$ cat src/rtl/fixed_point_divide_seq_if.sv
// Start/busy/done handshake and operand/result bundle for fixed_point_divide_seq.
// The master side issues A/B with start and observes the result; the slave side is the divider.
interface fixed_point_divide_seq_if #(
    parameter int BITSIZE = 16
);
    logic               start;
    logic [BITSIZE-1:0] A;
    logic [BITSIZE-1:0] B;
    logic               busy;
    logic               done;
    logic [BITSIZE-1:0] C;
    logic               div_by_zero;
    logic               overflow;

    modport master (
        output start, A, B,
        input  busy, done, C, div_by_zero, overflow
    );

    modport slave (
        input  start, A, B,
        output busy, done, C, div_by_zero, overflow
    );
endinterface

$ cat src/rtl/fixed_point_divide_seq.sv
// Sequential sign-magnitude fixed-point divider, C = A / B, Qm.FRAC format.
// The magnitude quotient comes from restoring division, one bit per clock.
// The result saturates to full-scale magnitude on overflow or a zero divisor.
// Optional macro FXD_DIV_ROUND_EN: one extra iteration yields a guard bit and
// the magnitude is rounded half-up instead of truncated (latency grows by one).
module fixed_point_divide_seq #(
    parameter int BITSIZE = 16,
    parameter int FRAC    = 11
) (
    input  logic                     clk,
    input  logic                     rst_n,
    fixed_point_divide_seq_if.slave  bus
);
    // Magnitude width, quotient width before any guard bit.
    localparam int MW = BITSIZE - 1;
    localparam int N  = MW + FRAC;
`ifdef FXD_DIV_ROUND_EN
    // One extra quotient bit below the LSB serves as the rounding guard.
    localparam int QW = N + 1;
`else
    localparam int QW = N;
`endif
    localparam int CW = $clog2(QW + 1);

    typedef enum logic [1:0] {
        IDLE   = 2'd0,
        CALC   = 2'd1,
        FINISH = 2'd2
    } state_t;

    state_t             state_r,      state_n;
    logic               sign_r,       sign_n;
    logic [MW-1:0]      divisor_r,    divisor_n;
    logic               zero_div_r,   zero_div_n;
    logic [BITSIZE-1:0] rem_r,        rem_n;
    // Dividend bits shift out of the top while quotient bits shift in at the bottom.
    logic [QW-1:0]      dq_r,         dq_n;
    logic [CW-1:0]      cnt_r,        cnt_n;
    logic               busy_r,       busy_n;
    logic               done_r,       done_n;
    logic [BITSIZE-1:0] c_r,          c_n;
    logic               dbz_r,        dbz_n;
    logic               ovf_r,        ovf_n;

    logic [BITSIZE-1:0] rem_shift_s;
    logic [BITSIZE:0]   diff_s;
    logic               nonneg_s;

    logic [N-1:0]       int_s;
    logic               guard_s;
    logic [MW:0]        rnd_s;
    logic [MW-1:0]      res_mag_s;
    logic               res_sign_s;
    logic               res_dbz_s;
    logic               res_ovf_s;

    // Trial subtract for one restoring-division step.
    always_comb begin
        rem_shift_s = {rem_r[BITSIZE-2:0], dq_r[QW-1]};
        diff_s      = {1'b0, rem_shift_s} - {2'b00, divisor_r};
        // A bit shifted out of the remainder top means the true value exceeds any divisor.
        nonneg_s    = rem_r[BITSIZE-1] | ~diff_s[BITSIZE];
    end

    // Result formatting for the FINISH edge: rounding, saturation and sign.
    always_comb begin
        int_s = dq_r[QW-1 -: N];
`ifdef FXD_DIV_ROUND_EN
        guard_s = dq_r[0];
`else
        guard_s = 1'b0;
`endif
        rnd_s     = {1'b0, int_s[MW-1:0]} + {{MW{1'b0}}, guard_s};
        res_mag_s = rnd_s[MW-1:0];
        res_dbz_s = 1'b0;
        res_ovf_s = 1'b0;
        if (zero_div_r) begin
            res_mag_s = '1;
            res_dbz_s = 1'b1;
        end else if ((|int_s[N-1:MW]) || rnd_s[MW]) begin
            res_mag_s = '1;
            res_ovf_s = 1'b1;
        end else begin
            res_mag_s = rnd_s[MW-1:0];
        end
        // A zero magnitude never carries a negative sign.
        res_sign_s = sign_r & (|res_mag_s);
    end

    // Next-state and next-register logic of the control FSM.
    always_comb begin
        state_n    = state_r;
        sign_n     = sign_r;
        divisor_n  = divisor_r;
        zero_div_n = zero_div_r;
        rem_n      = rem_r;
        dq_n       = dq_r;
        cnt_n      = cnt_r;
        busy_n     = busy_r;
        done_n     = 1'b0;
        c_n        = c_r;
        dbz_n      = dbz_r;
        ovf_n      = ovf_r;
        case (state_r)
            IDLE: begin
                if (bus.start) begin
                    sign_n     = bus.A[MW] ^ bus.B[MW];
                    divisor_n  = bus.B[MW-1:0];
                    zero_div_n = ~(|bus.B[MW-1:0]);
                    rem_n      = '0;
                    dq_n       = {bus.A[MW-1:0], {(QW-MW){1'b0}}};
                    cnt_n      = CW'(QW);
                    busy_n     = 1'b1;
                    state_n    = CALC;
                end else begin
                    state_n    = IDLE;
                end
            end
            CALC: begin
                rem_n = nonneg_s ? diff_s[BITSIZE-1:0] : rem_shift_s;
                dq_n  = {dq_r[QW-2:0], nonneg_s};
                cnt_n = cnt_r - CW'(1);
                if (cnt_r == CW'(1)) begin
                    state_n = FINISH;
                end else begin
                    state_n = CALC;
                end
            end
            FINISH: begin
                c_n     = {res_sign_s, res_mag_s};
                dbz_n   = res_dbz_s;
                ovf_n   = res_ovf_s;
                done_n  = 1'b1;
                busy_n  = 1'b0;
                state_n = IDLE;
            end
            default: begin
                busy_n  = 1'b0;
                state_n = IDLE;
            end
        endcase
    end

    // State and datapath registers with synchronous active-low reset.
    always_ff @(posedge clk) begin
        if (!rst_n) begin
            state_r    <= IDLE;
            sign_r     <= 1'b0;
            divisor_r  <= '0;
            zero_div_r <= 1'b0;
            rem_r      <= '0;
            dq_r       <= '0;
            cnt_r      <= '0;
            busy_r     <= 1'b0;
            done_r     <= 1'b0;
            c_r        <= '0;
            dbz_r      <= 1'b0;
            ovf_r      <= 1'b0;
        end else begin
            state_r    <= state_n;
            sign_r     <= sign_n;
            divisor_r  <= divisor_n;
            zero_div_r <= zero_div_n;
            rem_r      <= rem_n;
            dq_r       <= dq_n;
            cnt_r      <= cnt_n;
            busy_r     <= busy_n;
            done_r     <= done_n;
            c_r        <= c_n;
            dbz_r      <= dbz_n;
            ovf_r      <= ovf_n;
        end
    end

    assign bus.busy        = busy_r;
    assign bus.done        = done_r;
    assign bus.C           = c_r;
    assign bus.div_by_zero = dbz_r;
    assign bus.overflow    = ovf_r;

endmodule

$ cat src/flat_wrapper.sv
// flat-port wrapper written by rule: the top's interface ports become plain ports
module fixed_point_divide_seq_flat 
#(
    parameter int BITSIZE = 16,
    parameter int FRAC    = 11
)
  (clk, rst_n, bus_start, bus_A, bus_B, bus_busy, bus_done, bus_C, bus_div_by_zero, bus_overflow);
  fixed_point_divide_seq_if #(.BITSIZE(BITSIZE)) bus_i ();
  input  logic clk;
  input  logic rst_n;
  input wire logic [$bits(bus_i.start)-1:0] bus_start;
  input wire logic [$bits(bus_i.A)-1:0] bus_A;
  input wire logic [$bits(bus_i.B)-1:0] bus_B;
  output wire logic [$bits(bus_i.busy)-1:0] bus_busy;
  output wire logic [$bits(bus_i.done)-1:0] bus_done;
  output wire logic [$bits(bus_i.C)-1:0] bus_C;
  output wire logic [$bits(bus_i.div_by_zero)-1:0] bus_div_by_zero;
  output wire logic [$bits(bus_i.overflow)-1:0] bus_overflow;
  assign bus_i.start = bus_start;
  assign bus_i.A = bus_A;
  assign bus_i.B = bus_B;
  assign bus_busy = bus_i.busy;
  assign bus_done = bus_i.done;
  assign bus_C = bus_i.C;
  assign bus_div_by_zero = bus_i.div_by_zero;
  assign bus_overflow = bus_i.overflow;
  fixed_point_divide_seq #(.BITSIZE(BITSIZE), .FRAC(FRAC)) u_core (.clk(clk), .rst_n(rst_n), .bus(bus_i));
endmodule
$ cat config.mk
export PLATFORM = ihp-sg13g2
export DESIGN_NAME = fixed_point_divide_seq_flat
export DESIGN_NICKNAME = d
export VERILOG_FILES = /design/src/rtl/fixed_point_divide_seq_if.sv /design/src/rtl/fixed_point_divide_seq.sv /design/src/flat_wrapper.sv
export SDC_FILE = /design/constraint.sdc
export NUM_CORES = 1
export LEC_CHECK = 0
export ABC_AREA = 1
export BUFFER_PORTS_ARGS = -buffer_cell sg13g2_buf_1
export CAP_MARGIN = 20
export CELL_PAD_IN_SITES_DETAIL_PLACEMENT = 1
export CELL_PAD_IN_SITES_GLOBAL_PLACEMENT = 1
export CORE_MARGIN = 30
export CORE_UTILIZATION = 30
export CTS_CLUSTER_SIZE = 6
export DETAILED_ROUTE_END_ITERATION = 16
export MAX_ROUTING_LAYER = Metal4
export PLACE_DENSITY = 0.66
export SYNTH_ARGS = -nofsm -noshare
export SYNTH_HDL_FRONTEND = slang
export SYNTH_SLANG_ARGS = --single-unit
$ cat constraint.sdc
create_clock -name clk -period 2.85 [get_ports clk]
set_clock_uncertainty 0.15 [all_clocks]
set_input_delay 0.285 -clock clk [delete_from_list [all_inputs] [get_ports clk]]
set_output_delay 0.285 -clock clk [all_outputs]
set_load 0.05 [all_outputs]
Word level (Yosys, flattened, before mapping)
Index checks and enable logic that the tools add are counted.
{"block": "totals", "ff_bits": 86, "latchBits": 0, "ram_bits": 0, "mem_bits_ro": 0, "inputBits": 35, "out_inout_bits": 20, "wordCells": 50, "n_memories": 0}
{"block": "classes", "add_sub_neg": 2, "multipliers": 0, "div_mod_pow": 0, "order_cmp": 0, "eq_ne": 4, "n_shift": 0, "mux": 18, "bitwise": 6, "n_reduce_logical": 8}
{"cell": "$pmux 26 s2", "n": 1}
{"cell": "$mux 16", "n": 2}
{"cell": "$pmux 16 s2", "n": 1}
{"cell": "$mux 15", "n": 2}
{"cell": "$reduce_or 15->1", "n": 2}
{"cell": "$mux 26", "n": 1}
{"cell": "$sub 16x15->17", "n": 1}
{"cell": "$reduce_or 11->1", "n": 1}
{"cell": "$pmux 5 s2", "n": 1}
{"cell": "$mux 1", "n": 6}
{"cell": "$reduce_and 2->1", "n": 3}
{"cell": "$eq 5x1->1 const B", "n": 1}
{"cell": "$mux 5", "n": 1}
{"cell": "$sub 5x1->5 const B", "n": 1}
{"cell": "$pmux 2 s2", "n": 1}
{"cell": "$not 1->1", "n": 3}
{"cell": "$eq 2x1->1 const B", "n": 1}
{"cell": "$eq 2x2->1 const B", "n": 1}
{"cell": "$logic_not 2->1", "n": 1}
{"cell": "$mux 2", "n": 1}
{"cell": "$ne 2x2->1 const B", "n": 1}
{"cell": "$pmux 1 s2", "n": 1}
{"cell": "$reduce_bool 2->1", "n": 1}
{"cell": "$and 1x1->1", "n": 1}
{"cell": "2 further kinds", "n": 2}

Logic depth before layout (Yosys ltp)
Gate-level depths: netlist (run 1).
{"block": "depth", "ltp_word": 5, "mapped_depth": 24, "ltp_nobuf": 23}

Worst setup path after synthesis (run 1)
No wires, ideal clock.
{"block": "synth_timing", "path_type": "reg2reg", "from": "reg u_core.dq_r[25]", "to": "reg u_core.rem_r[10]", "setup_ns": 0.128, "t_arrival_ns": 1.757, "required_time_ns": 2.572, "setup_slack_ns": 0.815, "path_stages_with_launch": 23, "n_path_buf": 2, "period_less_slack_ns": 2.035, "cell_sequence": "dfrbpq_1 -> nor2_2 -> o21ai_1 -> nand2_2 -> nand2_2 -> nand2_2 -> nand2_2 -> nand2_2 -> nand2_2 -> nand3_1 -> nand2_2 -> nand3_1 -> nand2_2 -> nand3_1 -> nand2_2 -> nand3_1 -> nand2_2 -> nand3_1 -> nand3_1 -> buf_8 -> buf_8 -> o21ai_1 -> a21oi_2"}
{"block": "synth_via", "elab_chain_len": 5}
{"element": "from (decl)", "line_no": "fixed_point_divide_seq.sv:37", "text": "logic [QW-1:0] dq_r, dq_n;"}
{"element": "from (signal assigned)", "line_no": "fixed_point_divide_seq.sv:165", "text": "dq_r <= dq_n;"}
{"element": "$sub 16x15->17 (*)", "line_no": "fixed_point_divide_seq.sv:60", "text": "diff_s = {1'b0, rem_shift_s} - {2'b00, divisor_r};"}
{"element": "$not 1->1", "line_no": "fixed_point_divide_seq.sv:62", "text": "nonneg_s = rem_r[BITSIZE-1] | ~diff_s[BITSIZE];"}
{"element": "$or 1x1->1", "line_no": "fixed_point_divide_seq.sv:62"}
{"element": "$mux 16 (*)", "line_no": "fixed_point_divide_seq.sv:120", "text": "rem_n = nonneg_s ? diff_s[BITSIZE-1:0] : rem_shift_s;"}
{"element": "$pmux 16 s2 (*)", "line_no": "fixed_point_divide_seq.sv:104", "text": "case (state_r)"}
{"element": "to (signal assigned)", "line_no": "fixed_point_divide_seq.sv:164", "text": "rem_r <= rem_n;"}
{"element": "to (decl)", "line_no": "fixed_point_divide_seq.sv:35", "text": "logic [BITSIZE-1:0] rem_r, rem_n;"}
Mark *: on every way between the ends. The rest lies on a longest branch, timed or not.
A chain may end at the register's enable or synchronous reset.

Worst setup path in the final report (run 1)
{"block": "layout_timing", "from": "reg u_core.dq_r[25]", "to": "reg u_core.rem_r[0]"}
{"block": "layout_via", "elab_chain_len": 5}
{"element": "$sub 16x15->17", "line_no": "fixed_point_divide_seq.sv:60"}
{"element": "$not 1->1", "line_no": "fixed_point_divide_seq.sv:62"}
{"element": "$or 1x1->1", "line_no": "fixed_point_divide_seq.sv:62"}
{"element": "$mux 16 (*)", "line_no": "fixed_point_divide_seq.sv:120"}
{"element": "$pmux 16 s2 (*)", "line_no": "fixed_point_divide_seq.sv:104"}
Marked as above.

==> metrics.md, run 1 <==
| Metric | Value |
|---|---|
| Post-Synthesis Mean Instance Area | `~15 sq um` |
| Global-route usage over all layers | `0.06763` |
| Area share of xor/xnor cells in the synthesized design | `0.02800` |
| Number of port buffers | `54` |
| Detail-routed via count per cell | `roughly 5.6` |
| Fraction of final layout cells with drive strength greater than 1 | `0.06732` |
| Worst-case headroom to the max-slew limit | `0.8340` |
| Number of maximum-capacitance violations | `0` |
| Compound-gate portion of the synthesized area | `0.2178` |
| Deepest clock path buffer count | `2` |
| Insertion delay to the later sink of the worst-skew pair | `about 0.30 ns` |
| Vias after detailed routing | `approximately 4,000` |
| Number of search-and-repair iterations in the first detailed-routing pass | `4` |
| Final weighted congestion of routability-driven global placement | `roughly 0.63` |
| Clock sink count | `86` |
| Clock-pin slew on the worst setup and hold paths | `around 0.03 ns` |
| Arrival time at the worst endpoint | `2.44 ns` |
| Critical path destination | `u_core.rem_r[0]` |
| Cell area power density | `about 350 nW/um^2` |
| Grt ovf | `0` |
| # fillers | `roughly 2,000` |
| Well Taps | `0` |
| Crit path top cell by count | `sg13g2_nand2_2` |
| Number of H-tree levels | `4` |
| Type of the tightest min-delay check | `input port to flip-flop` |
| Main synth FF type | `sg13g2_dfrbpq_1` |
| Placeable core area | `26,920 sq um` |
| Max-fanout violation count | `1` |
| Violated checks | `max-fanout violations` |
| VDD IR-drop max | `~0.028 V` |
| Nets | `740` |
| Cell Int Power | `~0.0028 W` |
| Post_cts resized | `0` |
| Metal3 Usage GRT | `0.07972` |
| Initial drt markers | `~140` |
| Sequential share of power | `0.504` |
| Effective utilization at floorplan | `0.3081` |
| Flop-to-flop setup slack | `0.43 ns` |
| Clock tree from TritonCTS | `built` |
| Metal4 track utilization from global routing | `0` |
| DRT Wirelength | `18.05 mm` |
| Cell count of the worst reg-to-reg path | `23` |
| Placed Cells | `about 690` |
| Result of the run | `finished, violations left` |
| Setup crit end kind | `flip-flop` |
| Root Buffer | `sg13g2_buf_8` |
| Switching power total | `roughly 0.00079 W` |
| Final period utilization | `0.8498` |
| Launch point of the worst reg-to-reg path | `u_core.dq_r[25]` |
| Count of final max-slew check failures | `0` |
| Clock network fraction of design power | `0.349` |
| Highest-utilization routing layer at the global route stage | `Metal2` |
| Fin Setup TNS | `0 ns` |
| Number of top-level pins | `between 50 and 60` |
| Horizontal extent of the die | `between 200 and 250 um` |
| Final setup viols | `0` |
| Antenna violations before repair | `0` |
| Cells after Synth | `between 500 and 600` |
| Vertical die dimension | `about 230 um` |
| Cell variety after synth | `29` |
| Ys Warns | `1` |
| Reg-to-Reg End | `u_core.rem_r[0]` |
| RSZ-0062 raised after global routing | `no` |
| Number of antenna-violating nets in the routed design | `0` |
| Die Area | `51,200 sq um` |
| Ordered list of cells on the worst path | `nor2_2 -> o21ai_1 -> nand2_2 -> nand2_2 -> nand2_2 -> nand2_2 -> nand2_2 -> nand2_2 -> nand3_1 -> nand2_2 -> nand3_1 -> nand2_2 -> nand3_1 -> nand2_2 -> nand3_1 -> nand2_2 -> nand3_1 -> nand3_1 -> buf_1 -> nand2_2 -> nand2_2 -> nand3_1 -> a21oi_1` |
| # rows | `between 40 and 50` |
| Max Clock Freq | `0.4129 GHz` |
| Netlist area before placement | `slightly above 8000 sq um` |
| Actual slew at the worst max-slew pin | `approximately 0.42 ns` |
| Layout Cells excl Fill | `713` |
| Total half-perimeter wirelength after legalization and detailed placement | `14.28 mm` |
| Proportion of synthesized chip area in sequential cells | `0.5080` |
| Final Hold Viols | `0` |
| Simple-gate portion of the synthesized area | `0.1805` |
| Combinational family with the most area after synthesis | `compound AO/OA/AOI/OAI gates` |
| Setup slack of the critical path after layout | `0.4282 ns` |
| Via count of the first global-routing pass | `4,424` |
| Clock period minus final worst setup slack | `between 2 and 2.5 ns` |
| TritonCTS Buffers | `17` |
| WL/cell | `25.32 um` |
| Maximum number of pins on one net before global-route repair | `17` |
| Antenna Diode Count | `0` |
| Critical-path top delay cell | `sg13g2_dfrbpq_1` |
| Postcts setup bufs | `0` |
| Biggest fanout along the worst timing path | `8` |
| Worst Setup SP | `u_core.dq_r[25]` |
| Fraction of Metal2 tracks used by global routing | `0.1198` |
| Area delta synth->final | `21.59%` |
| Post-synthesis register bit count | `86` |
| Required time reported for the critical path endpoint | `about 2.9 ns` |
| Peak per-stage delay on the critical path | `~0.23 ns` |
| Worst setup slack after placement | `around 0.41 ns` |
| Sort of element at the start of the critical path | `flip-flop` |
| Crit Path Category | `flip-flop to flip-flop` |
| Mux contribution to synthesized area | `0` |
| Static leakage | `between 1000 and 1500 nW` |
| First-pass GRT wire length | `slightly below 30 mm` |
| # DRC | `0` |
| Switch share | `0.2199` |
| Hold bufs inserted after CTS | `0` |
| Power share of the combinational group | `0.147` |
[worst max-delay path, delay by kind of cell (launching register included)]
kind                   cells  cell delay, ns
DFF                        1            0.23
buffers and inverters      1            0.21
AOI/OAI and AO/OA          2            0.24
and+or+nand+nor           20            1.48
[sequential cells by signal, summed over array words and instances (netlist names)]
register                cells
u_core.zero_div_r           1
u_core.sign_r               1
u_core.cnt_r                5
u_core.divisor_r           15
u_core.dq_r                26
u_core.bus.div_by_zero      1
u_core.state_r              2
u_core.bus.C               16
u_core.bus.done             1
u_core.rem_r               16
u_core.bus.busy             1
u_core.bus.overflow         1
[routing by layer]
| metal | wire [um] | part of all wire | vias to the layer above |
|---|---|---|---|
| Metal5 | 0 | 0 | - |
| Metal4 | 96 | 0.0053 | 0 |
| Metal3 | 8067 | 0.45 | 28 |
| Metal2 | 9888 | 0.55 | 1786 |
| Metal1 | - | - | 2156 |
[power groups by stage]
stage	Combinational, W	Clock, W	Sequential, W
floorplan	0.000459	0	0.00179
global placement	0.000510	0	0.00181
detailed placement	0.000525	0	0.00181
CTS	0.000528	0.00128	0.00180
global route	0.000595	0.00133	0.00181
finish	0.000525	0.00125	0.00180
[cells in the mapped netlist, types with 4 or more instances]
master	number	area share
sg13g2_a22oi_1	18	0.024
sg13g2_inv_1	36	0.024
sg13g2_a21oi_2	10	0.018
sg13g2_o21ai_1	74	0.081
sg13g2_nand2b_1	27	0.030
sg13g2_buf_1	32	0.028
sg13g2_nand2_1	53	0.046
sg13g2_nor3_1	10	0.011
sg13g2_and2_1	5	0.0055
sg13g2_dfrbpq_1	86	0.51
sg13g2_nor2_2	4	0.0053
sg13g2_nor4_1	6	0.0079
sg13g2_xor2_1	4	0.0070
sg13g2_nand2_2	13	0.017
sg13g2_xnor2_1	12	0.021
sg13g2_nor2_1	35	0.031
sg13g2_a21oi_1	86	0.094
sg13g2_nand3_1	17	0.019
[cells in the final DEF, fill, tap and decap left out, drive strengths merged]
cell type,instances
xor2,4
nand3,17
dfrbpq,86
tiehi,86
inv,49
nor4,6
a221oi,1
nand2b,28
a22oi,18
buf,111
nor3,10
a21oi,96
nand4,2
nand3b,1
or4,1
xnor2,12
and2,5
nand2,66
nor2,39
o21ai,74
nor2b,1
[worst min path at each step]
stage	from	endpoint	slack [ns]	cells after the start
2_1_floorplan	u_core.cnt_r[4]	u_core.cnt_r[4]	0.11	2
3_3_place_gp	u_core.cnt_r[4]	u_core.cnt_r[4]	0.13	2
3_5_place_dp	u_core.bus.busy	u_core.bus.busy	0.14	2
4_1_cts	bus_B[5]	u_core.divisor_r[5]	0.0005	3
5_1_grt	bus_A[0]	u_core.dq_r[11]	0.01	3
6_report	bus_B[5]	u_core.divisor_r[5]	0.02	3
[kinds of logic after synthesis]
logic type	Yosys count
flip-flops	86
AO/OA/AOI/OAI	189
AND/OR/NAND/NOR	176
XOR/XNOR	16
buffers and inverters	75
other	1
[metrics by stage]
step	area [sq um]	power, W	hold WS, ns	util
after floorplan	8911	0.002253	0.1144	-
after global placement	9281	0.002321	0.1271	0.3448
after detailed placement	9281	0.002339	0.1367	0.3448
after CTS	10080	0.003606	0.0004624	0.3747
after global routing	10080	0.003732	0.01297	0.3747
final	10080	0.003571	0.01681	0.3747
[final cells by class]
type / count / area, sq um / area share
repair buffers: 94 / 682.2 / 0.06765
flip-flops and latches: 86 / 4213 / 0.4178
clock inverters: 10 / 54.43 / 0.005398
inverters: 39 / 225.0 / 0.02231
multi-input cells: 381 / 3536 / 0.3507
tie cells: 86 / 624.2 / 0.06189
clock buffers: 17 / 749.3 / 0.07431
(Power assumes the default switching activity.)
==> inputs of run 2 (changes only) <==
Settings changed: PLACE_DENSITY 0.66 to 0.69.
Clock period 2.85 ns to 2.2 ns, I/O delays scaled along.
==> run 2 against run 1 <==
  * The flow finishes with violations (max-fanout violations, negative setup slack)
  * Largest cell class unchanged
  * Critical path depth unchanged
  * Sequential share of layout area fell by 4.5 points
  * Cell count increased by 19%
  * Highest routed layer unchanged
  * Clock-buffer cell count did not move
  * Non-clock buffer count rose by 136
  * Via count grew 18%
  * Flip-flop and latch count unchanged
  * Clock power grew 30%
  * Sequential power is 29% higher
  * Global-route usage up 1.3 points
  * Utilization is 4.5 points higher
==> metrics.md, run 2 (same netlist as run 1, synthesis figures left out) <==
| Metric | Value |
|---|---|
| Clock tree from TritonCTS | `built` |
| Placed Cells | `702` |
| Clock period minus final worst setup slack | `2.391 ns` |
| Required time reported for the critical path endpoint | `2.22 ns` |
| Final setup viols | `17` |
| Deepest clock path buffer count | `2` |
| Detailed-routed wire length on Metal3 | `between 8 and 9 mm` |
| Number of maximum-capacitance violations | `0` |
| Placeable core area | `about 27,000 sq um` |
| Number of port buffers | `54` |
| Insertion delay to the later sink of the worst-skew pair | `0.30 ns` |
| # fillers | `1,993` |
| Root Buffer | `sg13g2_buf_8` |
| # DRC | `0` |
| Vias after detailed routing | `~4,700` |
| Most frequent cells in the layout | `205 x sg13g2_buf_1, 86 x sg13g2_tiehi, 84 x sg13g2_dfrbpq_1, 81 x sg13g2_a21oi_1, 74 x sg13g2_o21ai_1` |
| Arrival time at the worst endpoint | `about 2.4 ns` |
| Global-route usage over all layers | `0.08082` |
| Violated checks | `max-fanout violations, negative setup slack` |
| WL Metal2 | `roughly 12 mm` |
| Result of the run | `finished, violations left` |
| Fraction of final layout cells with drive strength greater than 1 | `0.08245` |
| Worst setup slack after placement | `-0.08080 ns` |
| Sort of element at the start of the critical path | `flip-flop` |
| Detail-routed via count per cell | `~5.5` |
| Clock-pin slew on the worst setup and hold paths | `about 0.03 ns` |
| Final weighted congestion of routability-driven global placement | `about 0.63` |
| Via count of the first global-routing pass | `approximately 5,100` |
| Crit Path Category | `flip-flop to flip-flop` |
| DP Area | `roughly 9400 sq um` |
| Number of search-and-repair iterations in the first detailed-routing pass | `4` |
| Max-fanout violation count | `1` |
| Actual slew at the worst max-slew pin | `0.3380 ns` |
| TritonCTS Buffers | `17` |
| Die Area | `just over 50,000 sq um` |
| Max reg flops | `26` |
| Setup slack of the critical path after layout | `-0.1911 ns` |
| DRT Wirelength | `between 20 and 25 mm` |
| Final Hold Viols | `0` |
| VDD IR-drop max | `0.004768 V` |
| Max Clock Freq | `0.4182 GHz` |
| RSZ-0062 raised after global routing | `yes` |
| Maximum number of pins on one net before global-route repair | `17` |
| Setup crit end kind | `flip-flop` |
| Antenna violations before repair | `0` |
| Final period utilization | `1.087` |
| Count of final max-slew check failures | `0` |
| Well Taps | `0` |
| Clock sink count | `86` |
| Horizontal extent of the die | `226.3 um` |
| Cell area power density | `450.3 nW/um^2` |
| Type of the tightest min-delay check | `input port to flip-flop` |
| # rows | `43` |
| WL/cell | `roughly 26 um` |
| Area taken by multi-input logic gates | `3593 sq um` |
| Total half-perimeter wirelength after legalization and detailed placement | `14.97 mm` |
| Antenna Diode Count | `0` |
| Biggest fanout along the worst timing path | `7` |
| Most common cell after layout, fill and taps aside | `sg13g2_buf_1` |
| Total non-filler cell area in the finished layout | `between 10,000 and 15,000 sq um` |
| Number of antenna-violating nets in the routed design | `0` |
| Area used by sequential logic in the layout | `approximately 4200 sq um` |
| Static leakage | `roughly 940 nW` |
| Largest register by flop count | `u_core.dq_r` |
| Vertical die dimension | `approximately 230 um` |
| Fin Setup TNS | `-2.500 ns` |
| Utilization after layout | `0.4201` |
| Grt ovf | `0` |
| Number of H-tree levels | `4` |
| Effective utilization at floorplan | `0.3081` |
| Number of top-level pins | `55` |
| Length of routed Metal4 wiring | `~900 um` |
| First-pass GRT wire length | `around 34 mm` |
| Initial drt markers | `roughly 190` |
| Nets | `around 880` |
| Layout Cells excl Fill | `849` |
| Worst-case headroom to the max-slew limit | `0.8652` |
| Area delta synth->final | `36.34%` |
==> run 2: cell types whose count changed in the layout (fill, tap and decap cells not counted), sizes merged <==
cell,delta
buf,+118
dlygate4sd3,+18
==> run 2: final timing paths <==
path	start	to	slack, ns	cells after the start
setup / recovery	u_core.divisor_r[1]	u_core.rem_r[2]	-0.19	23
hold / removal	bus_A[11]	u_core.dq_r[22]	0.008	3
setup reg to reg	u_core.divisor_r[1]	u_core.rem_r[2]	-0.19	23
hold reg to reg	u_core.cnt_r[4]	u_core.cnt_r[4]	0.14	2
==> run 2: area by class of cell <==
cell class,instances,area share
Multi-Input combinational cell,381,0.3177
Timing Repair Buffer,230,0.1632
Tie cell,86,0.05520
Clock inverter,10,0.004814
Inverter,39,0.01990
Clock buffer,17,0.06627
Sequential cell,86,0.3729
==> run 2: worst max-delay path, stage by stage (launching register included) <==
cell             delay (ns)
sg13g2_dfrbpq_1        0.18
sg13g2_inv_2           0.06
sg13g2_nor2_2          0.04
sg13g2_o21ai_1         0.13
sg13g2_nand2_2         0.07
sg13g2_nand2_2         0.05
sg13g2_nand2_2         0.07
sg13g2_nand2_2         0.06
sg13g2_nand2_2         0.06
sg13g2_nand2_2         0.05
sg13g2_nand3_1         0.13
sg13g2_nand2_2         0.07
sg13g2_nand3_1         0.13
sg13g2_nand2_2         0.06
sg13g2_nand3_1         0.10
sg13g2_nand2_2         0.06
sg13g2_nand3_1         0.11
sg13g2_nand2_2         0.06
sg13g2_nand3_1         0.09
sg13g2_nand3_1         0.14
sg13g2_buf_2           0.14
sg13g2_buf_1           0.08
sg13g2_o21ai_1         0.10
sg13g2_a21oi_2         0.09
==> run 2: metrics by stage <==
stage	hold slack (ns)	power, W
CTS	0.0007264	0.004995
global route	0.0003188	0.005333
detailed placement	0.1436	0.003078
floorplan	0.1144	0.002918
finish	0.007972	0.005091
global placement	0.1253	0.003047
==> run 2: timing repair <==
item	4_1_cts	5_1_grt
hold endpoints to repair	18	0
setup buffers	101	17
gates resized for setup	5	15
gates cloned	0	0
pin swaps	5	19
setup endpoints to repair	16	17
hold buffers	18	0
==> run 2: routing by layer <==
layer   part of all wire  GRT usage  vias up
Metal1                 -          -     2433
Metal2              0.57     0.1553     2145
Metal3              0.39    0.08286      106
Metal4             0.040   0.003748        0
Metal5                 0          -        -
==> run 2: report_power, final <==
| group | internal (W) | switching (W) |
|---|---|---|
| clock | 0.00110 | 0.000522 |
| combinational | 0.000499 | 0.000637 |
| sequential | 0.00226 | 0.0000702 |
==> inputs of run 3 (changes only) <==
Settings changed: REMOVE_ABC_BUFFERS set to 1.
==> run 3 against run 2 <==
  * The run still ends with max-fanout violations, negative setup slack unresolved
  * Non-clock buffer count shrank 4
  * Utilization grew 0.55 points
  * First-iteration DRC count grew 37%
  * Final area grew 1.3%
  * Wire length grew 1.4%
  * Sequential share of layout area shrank 0.46 points
  * Worst hold slack gained 0.0074 ns
  * Sequential power is essentially flat
==> metrics.md, run 3 (same netlist as run 1, synthesis figures left out) <==
| Metric | Value |
|---|---|
| Initial drt markers | `257` |
| Crit Path Category | `flip-flop to flip-flop` |
| Static leakage | `944.6 nW` |
| Type of the tightest min-delay check | `input port to flip-flop` |
| Root Buffer | `sg13g2_buf_8` |
| Arrival time at the worst endpoint | `about 2.4 ns` |
| WL/cell | `26.13 um` |
| Worst-case headroom to the max-slew limit | `0.8727` |
| Nets | `872` |
| Final period utilization | `1.092` |
| Insertion delay to the later sink of the worst-skew pair | `approximately 0.3 ns` |
| DRT Wirelength | `about 22 mm` |
| Number of search-and-repair iterations in the first detailed-routing pass | `5` |
| Most common cell after layout, fill and taps aside | `sg13g2_buf_1` |
| Clock-pin slew on the worst setup and hold paths | `around 0.030 ns` |
| Biggest fanout along the worst timing path | `4` |
| Flop-to-flop setup slack | `-0.20 ns` |
| Placeable core area | `around 27,000 sq um` |
| Area delta synth->final | `38.11%` |
| Sequential share of power | `0.451` |
| Total half-perimeter wirelength after legalization and detailed placement | `between 10 and 15 mm` |
| Grt ovf | `0` |
| Worst Setup SP | `u_core.divisor_r[1]` |
| Critical path destination | `u_core.rem_r[13]` |
| Number of maximum-capacitance violations | `0` |
| Max-fanout violation count | `1` |
| RSZ-0062 raised after global routing | `yes` |
| Number of top-level pins | `55` |
| Fraction of final layout cells with drive strength greater than 1 | `0.09231` |
| # DRC | `0` |
| Clock network fraction of design power | `0.316` |
| Fin Setup TNS | `-2.555 ns` |
| Count of final max-slew check failures | `0` |
| Placed Cells | `700` |
| Final weighted congestion of routability-driven global placement | `approximately 0.62` |
| Horizontal extent of the die | `around 230 um` |
| Antenna Diode Count | `0` |
| Number of port buffers | `54` |
| Worst setup slack after placement | `-0.05538 ns` |
| Final Hold Viols | `0` |
| Number of H-tree levels | `4` |
| Vias after detailed routing | `4,721` |
| Violated checks | `max-fanout violations, negative setup slack` |
| Via count of the first global-routing pass | `around 5,000` |
| Cell count of the worst reg-to-reg path | `25` |
| Power share of the combinational group | `0.233` |
| VDD IR-drop max | `0.01061 V` |
| Largest register by flop count | `u_core.dq_r` |
| Critical-path top delay cell | `sg13g2_dfrbpq_2` |
| Clock period minus final worst setup slack | `2.401 ns` |
| Setup slack of the critical path after layout | `-0.2013 ns` |
| Max Clock Freq | `approximately 0.42 GHz` |
| Number of antenna-violating nets in the routed design | `0` |
| Launch point of the worst reg-to-reg path | `u_core.divisor_r[1]` |
| Switch share | `0.2420` |
| First-pass GRT wire length | `between 30 and 40 mm` |
| Cell area power density | `about 450 nW/um^2` |
| Peak per-stage delay on the critical path | `between 0.15 and 0.2 ns` |
| Antenna violations before repair | `0` |
| Deepest clock path buffer count | `2` |
| Clock tree from TritonCTS | `built` |
| Cell Int Power | `approximately 0.004 W` |
| Switching power total | `approximately 0.0012 W` |
| Global-route usage over all layers | `0.08126` |
| Die Area | `51,200 sq um` |
| TritonCTS Buffers | `17` |
| Sort of element at the start of the critical path | `flip-flop` |
| Maximum number of pins on one net before global-route repair | `17` |
| Setup crit end kind | `flip-flop` |
| Max reg flops | `26` |
| Final setup viols | `18` |
| Vertical die dimension | `226.3 um` |
| Effective utilization at floorplan | `0.3081` |
| Clock sink count | `86` |
| Reg-to-Reg End | `u_core.rem_r[13]` |
| Result of the run | `finished, violations left` |
| Detail-routed via count per cell | `roughly 5.6` |
| Actual slew at the worst max-slew pin | `between 0.3 and 0.4 ns` |
| Well Taps | `0` |
| Crit path top cell by count | `sg13g2_nand2_2` |
| Required time reported for the critical path endpoint | `between 2 and 2.5 ns` |
| Most frequent cells in the layout | `186 x sg13g2_buf_1, 86 x sg13g2_tiehi, 83 x sg13g2_dfrbpq_1, 79 x sg13g2_a21oi_1, 74 x sg13g2_o21ai_1` |
| Layout Cells excl Fill | `845` |
| # rows | `43` |
-- run 3: cell count changes in the layout (fill, tap and decap cells not counted), sizes merged --
cell | previous run | this run
buf | 229 | 217
dlygate4sd3 | 18 | 26
-- run 3: final cells by class --
cell class | count | area, sq um
clock buffer | 17 | 749.3
clock inverter | 10 | 54.43
fill | 1955 | 15460
inverter | 39 | 235.9
multi-input combinational | 381 | 3598
sequential | 86 | 4218
tie | 86 | 624.2
timing repair buffer | 226 | 1974
-- run 3: stage by stage --
stage,instance area [sq um],hold WS [ns],power [W],util
2_1_floorplan,8598,0.1144,0.002826,-
3_3_place_gp,9420,0.1301,0.003094,0.3500
3_5_place_dp,9420,0.1322,0.003120,0.3500
4_1_cts,11380,0.001198,0.005032,0.4227
5_1_grt,11450,0.004777,0.005391,0.4255
6_report,11450,0.01541,0.005163,0.4255
-- run 3: critical path, delay by kind of cell (launching register included) --
kind / cells / cell delay (ns)
and+or+nand+nor: 19 / 1.43
buffers and inverters: 4 / 0.27
AOI/OAI and AO/OA: 2 / 0.24
DFF: 1 / 0.19
-- run 3: worst min-delay path by stage --
stage	start	to	slack [ns]	depth (start not counted)
after global placement	u_core.cnt_r[4]	u_core.cnt_r[4]	0.13	2
after floorplan	u_core.cnt_r[4]	u_core.cnt_r[4]	0.11	2
after CTS	bus_B[6]	u_core.divisor_r[6]	0.001	3
final	bus_B[6]	u_core.divisor_r[6]	0.02	3
after detailed placement	u_core.cnt_r[4]	u_core.cnt_r[4]	0.13	2
after global routing	bus_A[15]	u_core.sign_r	0.005	3
-- run 3: routing by layer --
metal,global-route usage,up-vias,wire length (um)
Metal1,-,2429,-
Metal2,0.1558,2172,12590
Metal3,0.08186,120,8394
Metal4,0.005963,0,1096
Metal5,-,-,0
-- run 3: what timing repair did --
item	CTS	global route
setup buffers	98	14
endpoints found under the hold margin	26	0
gates cloned	0	0
setup endpoints to repair	11	18
pin swaps	7	12
gates resized for setup	4	27
hold buffers	26	0
-- run 3: power by group through the flow --
stage	registers [W]	clock network, W	logic [W]
after floorplan	0.00233	0	0.000494
after global placement	0.00234	0	0.000751
after detailed placement	0.00235	0	0.000775
after CTS	0.00233	0.00165	0.00105
after global routing	0.00234	0.00172	0.00133
final	0.00233	0.00163	0.00120
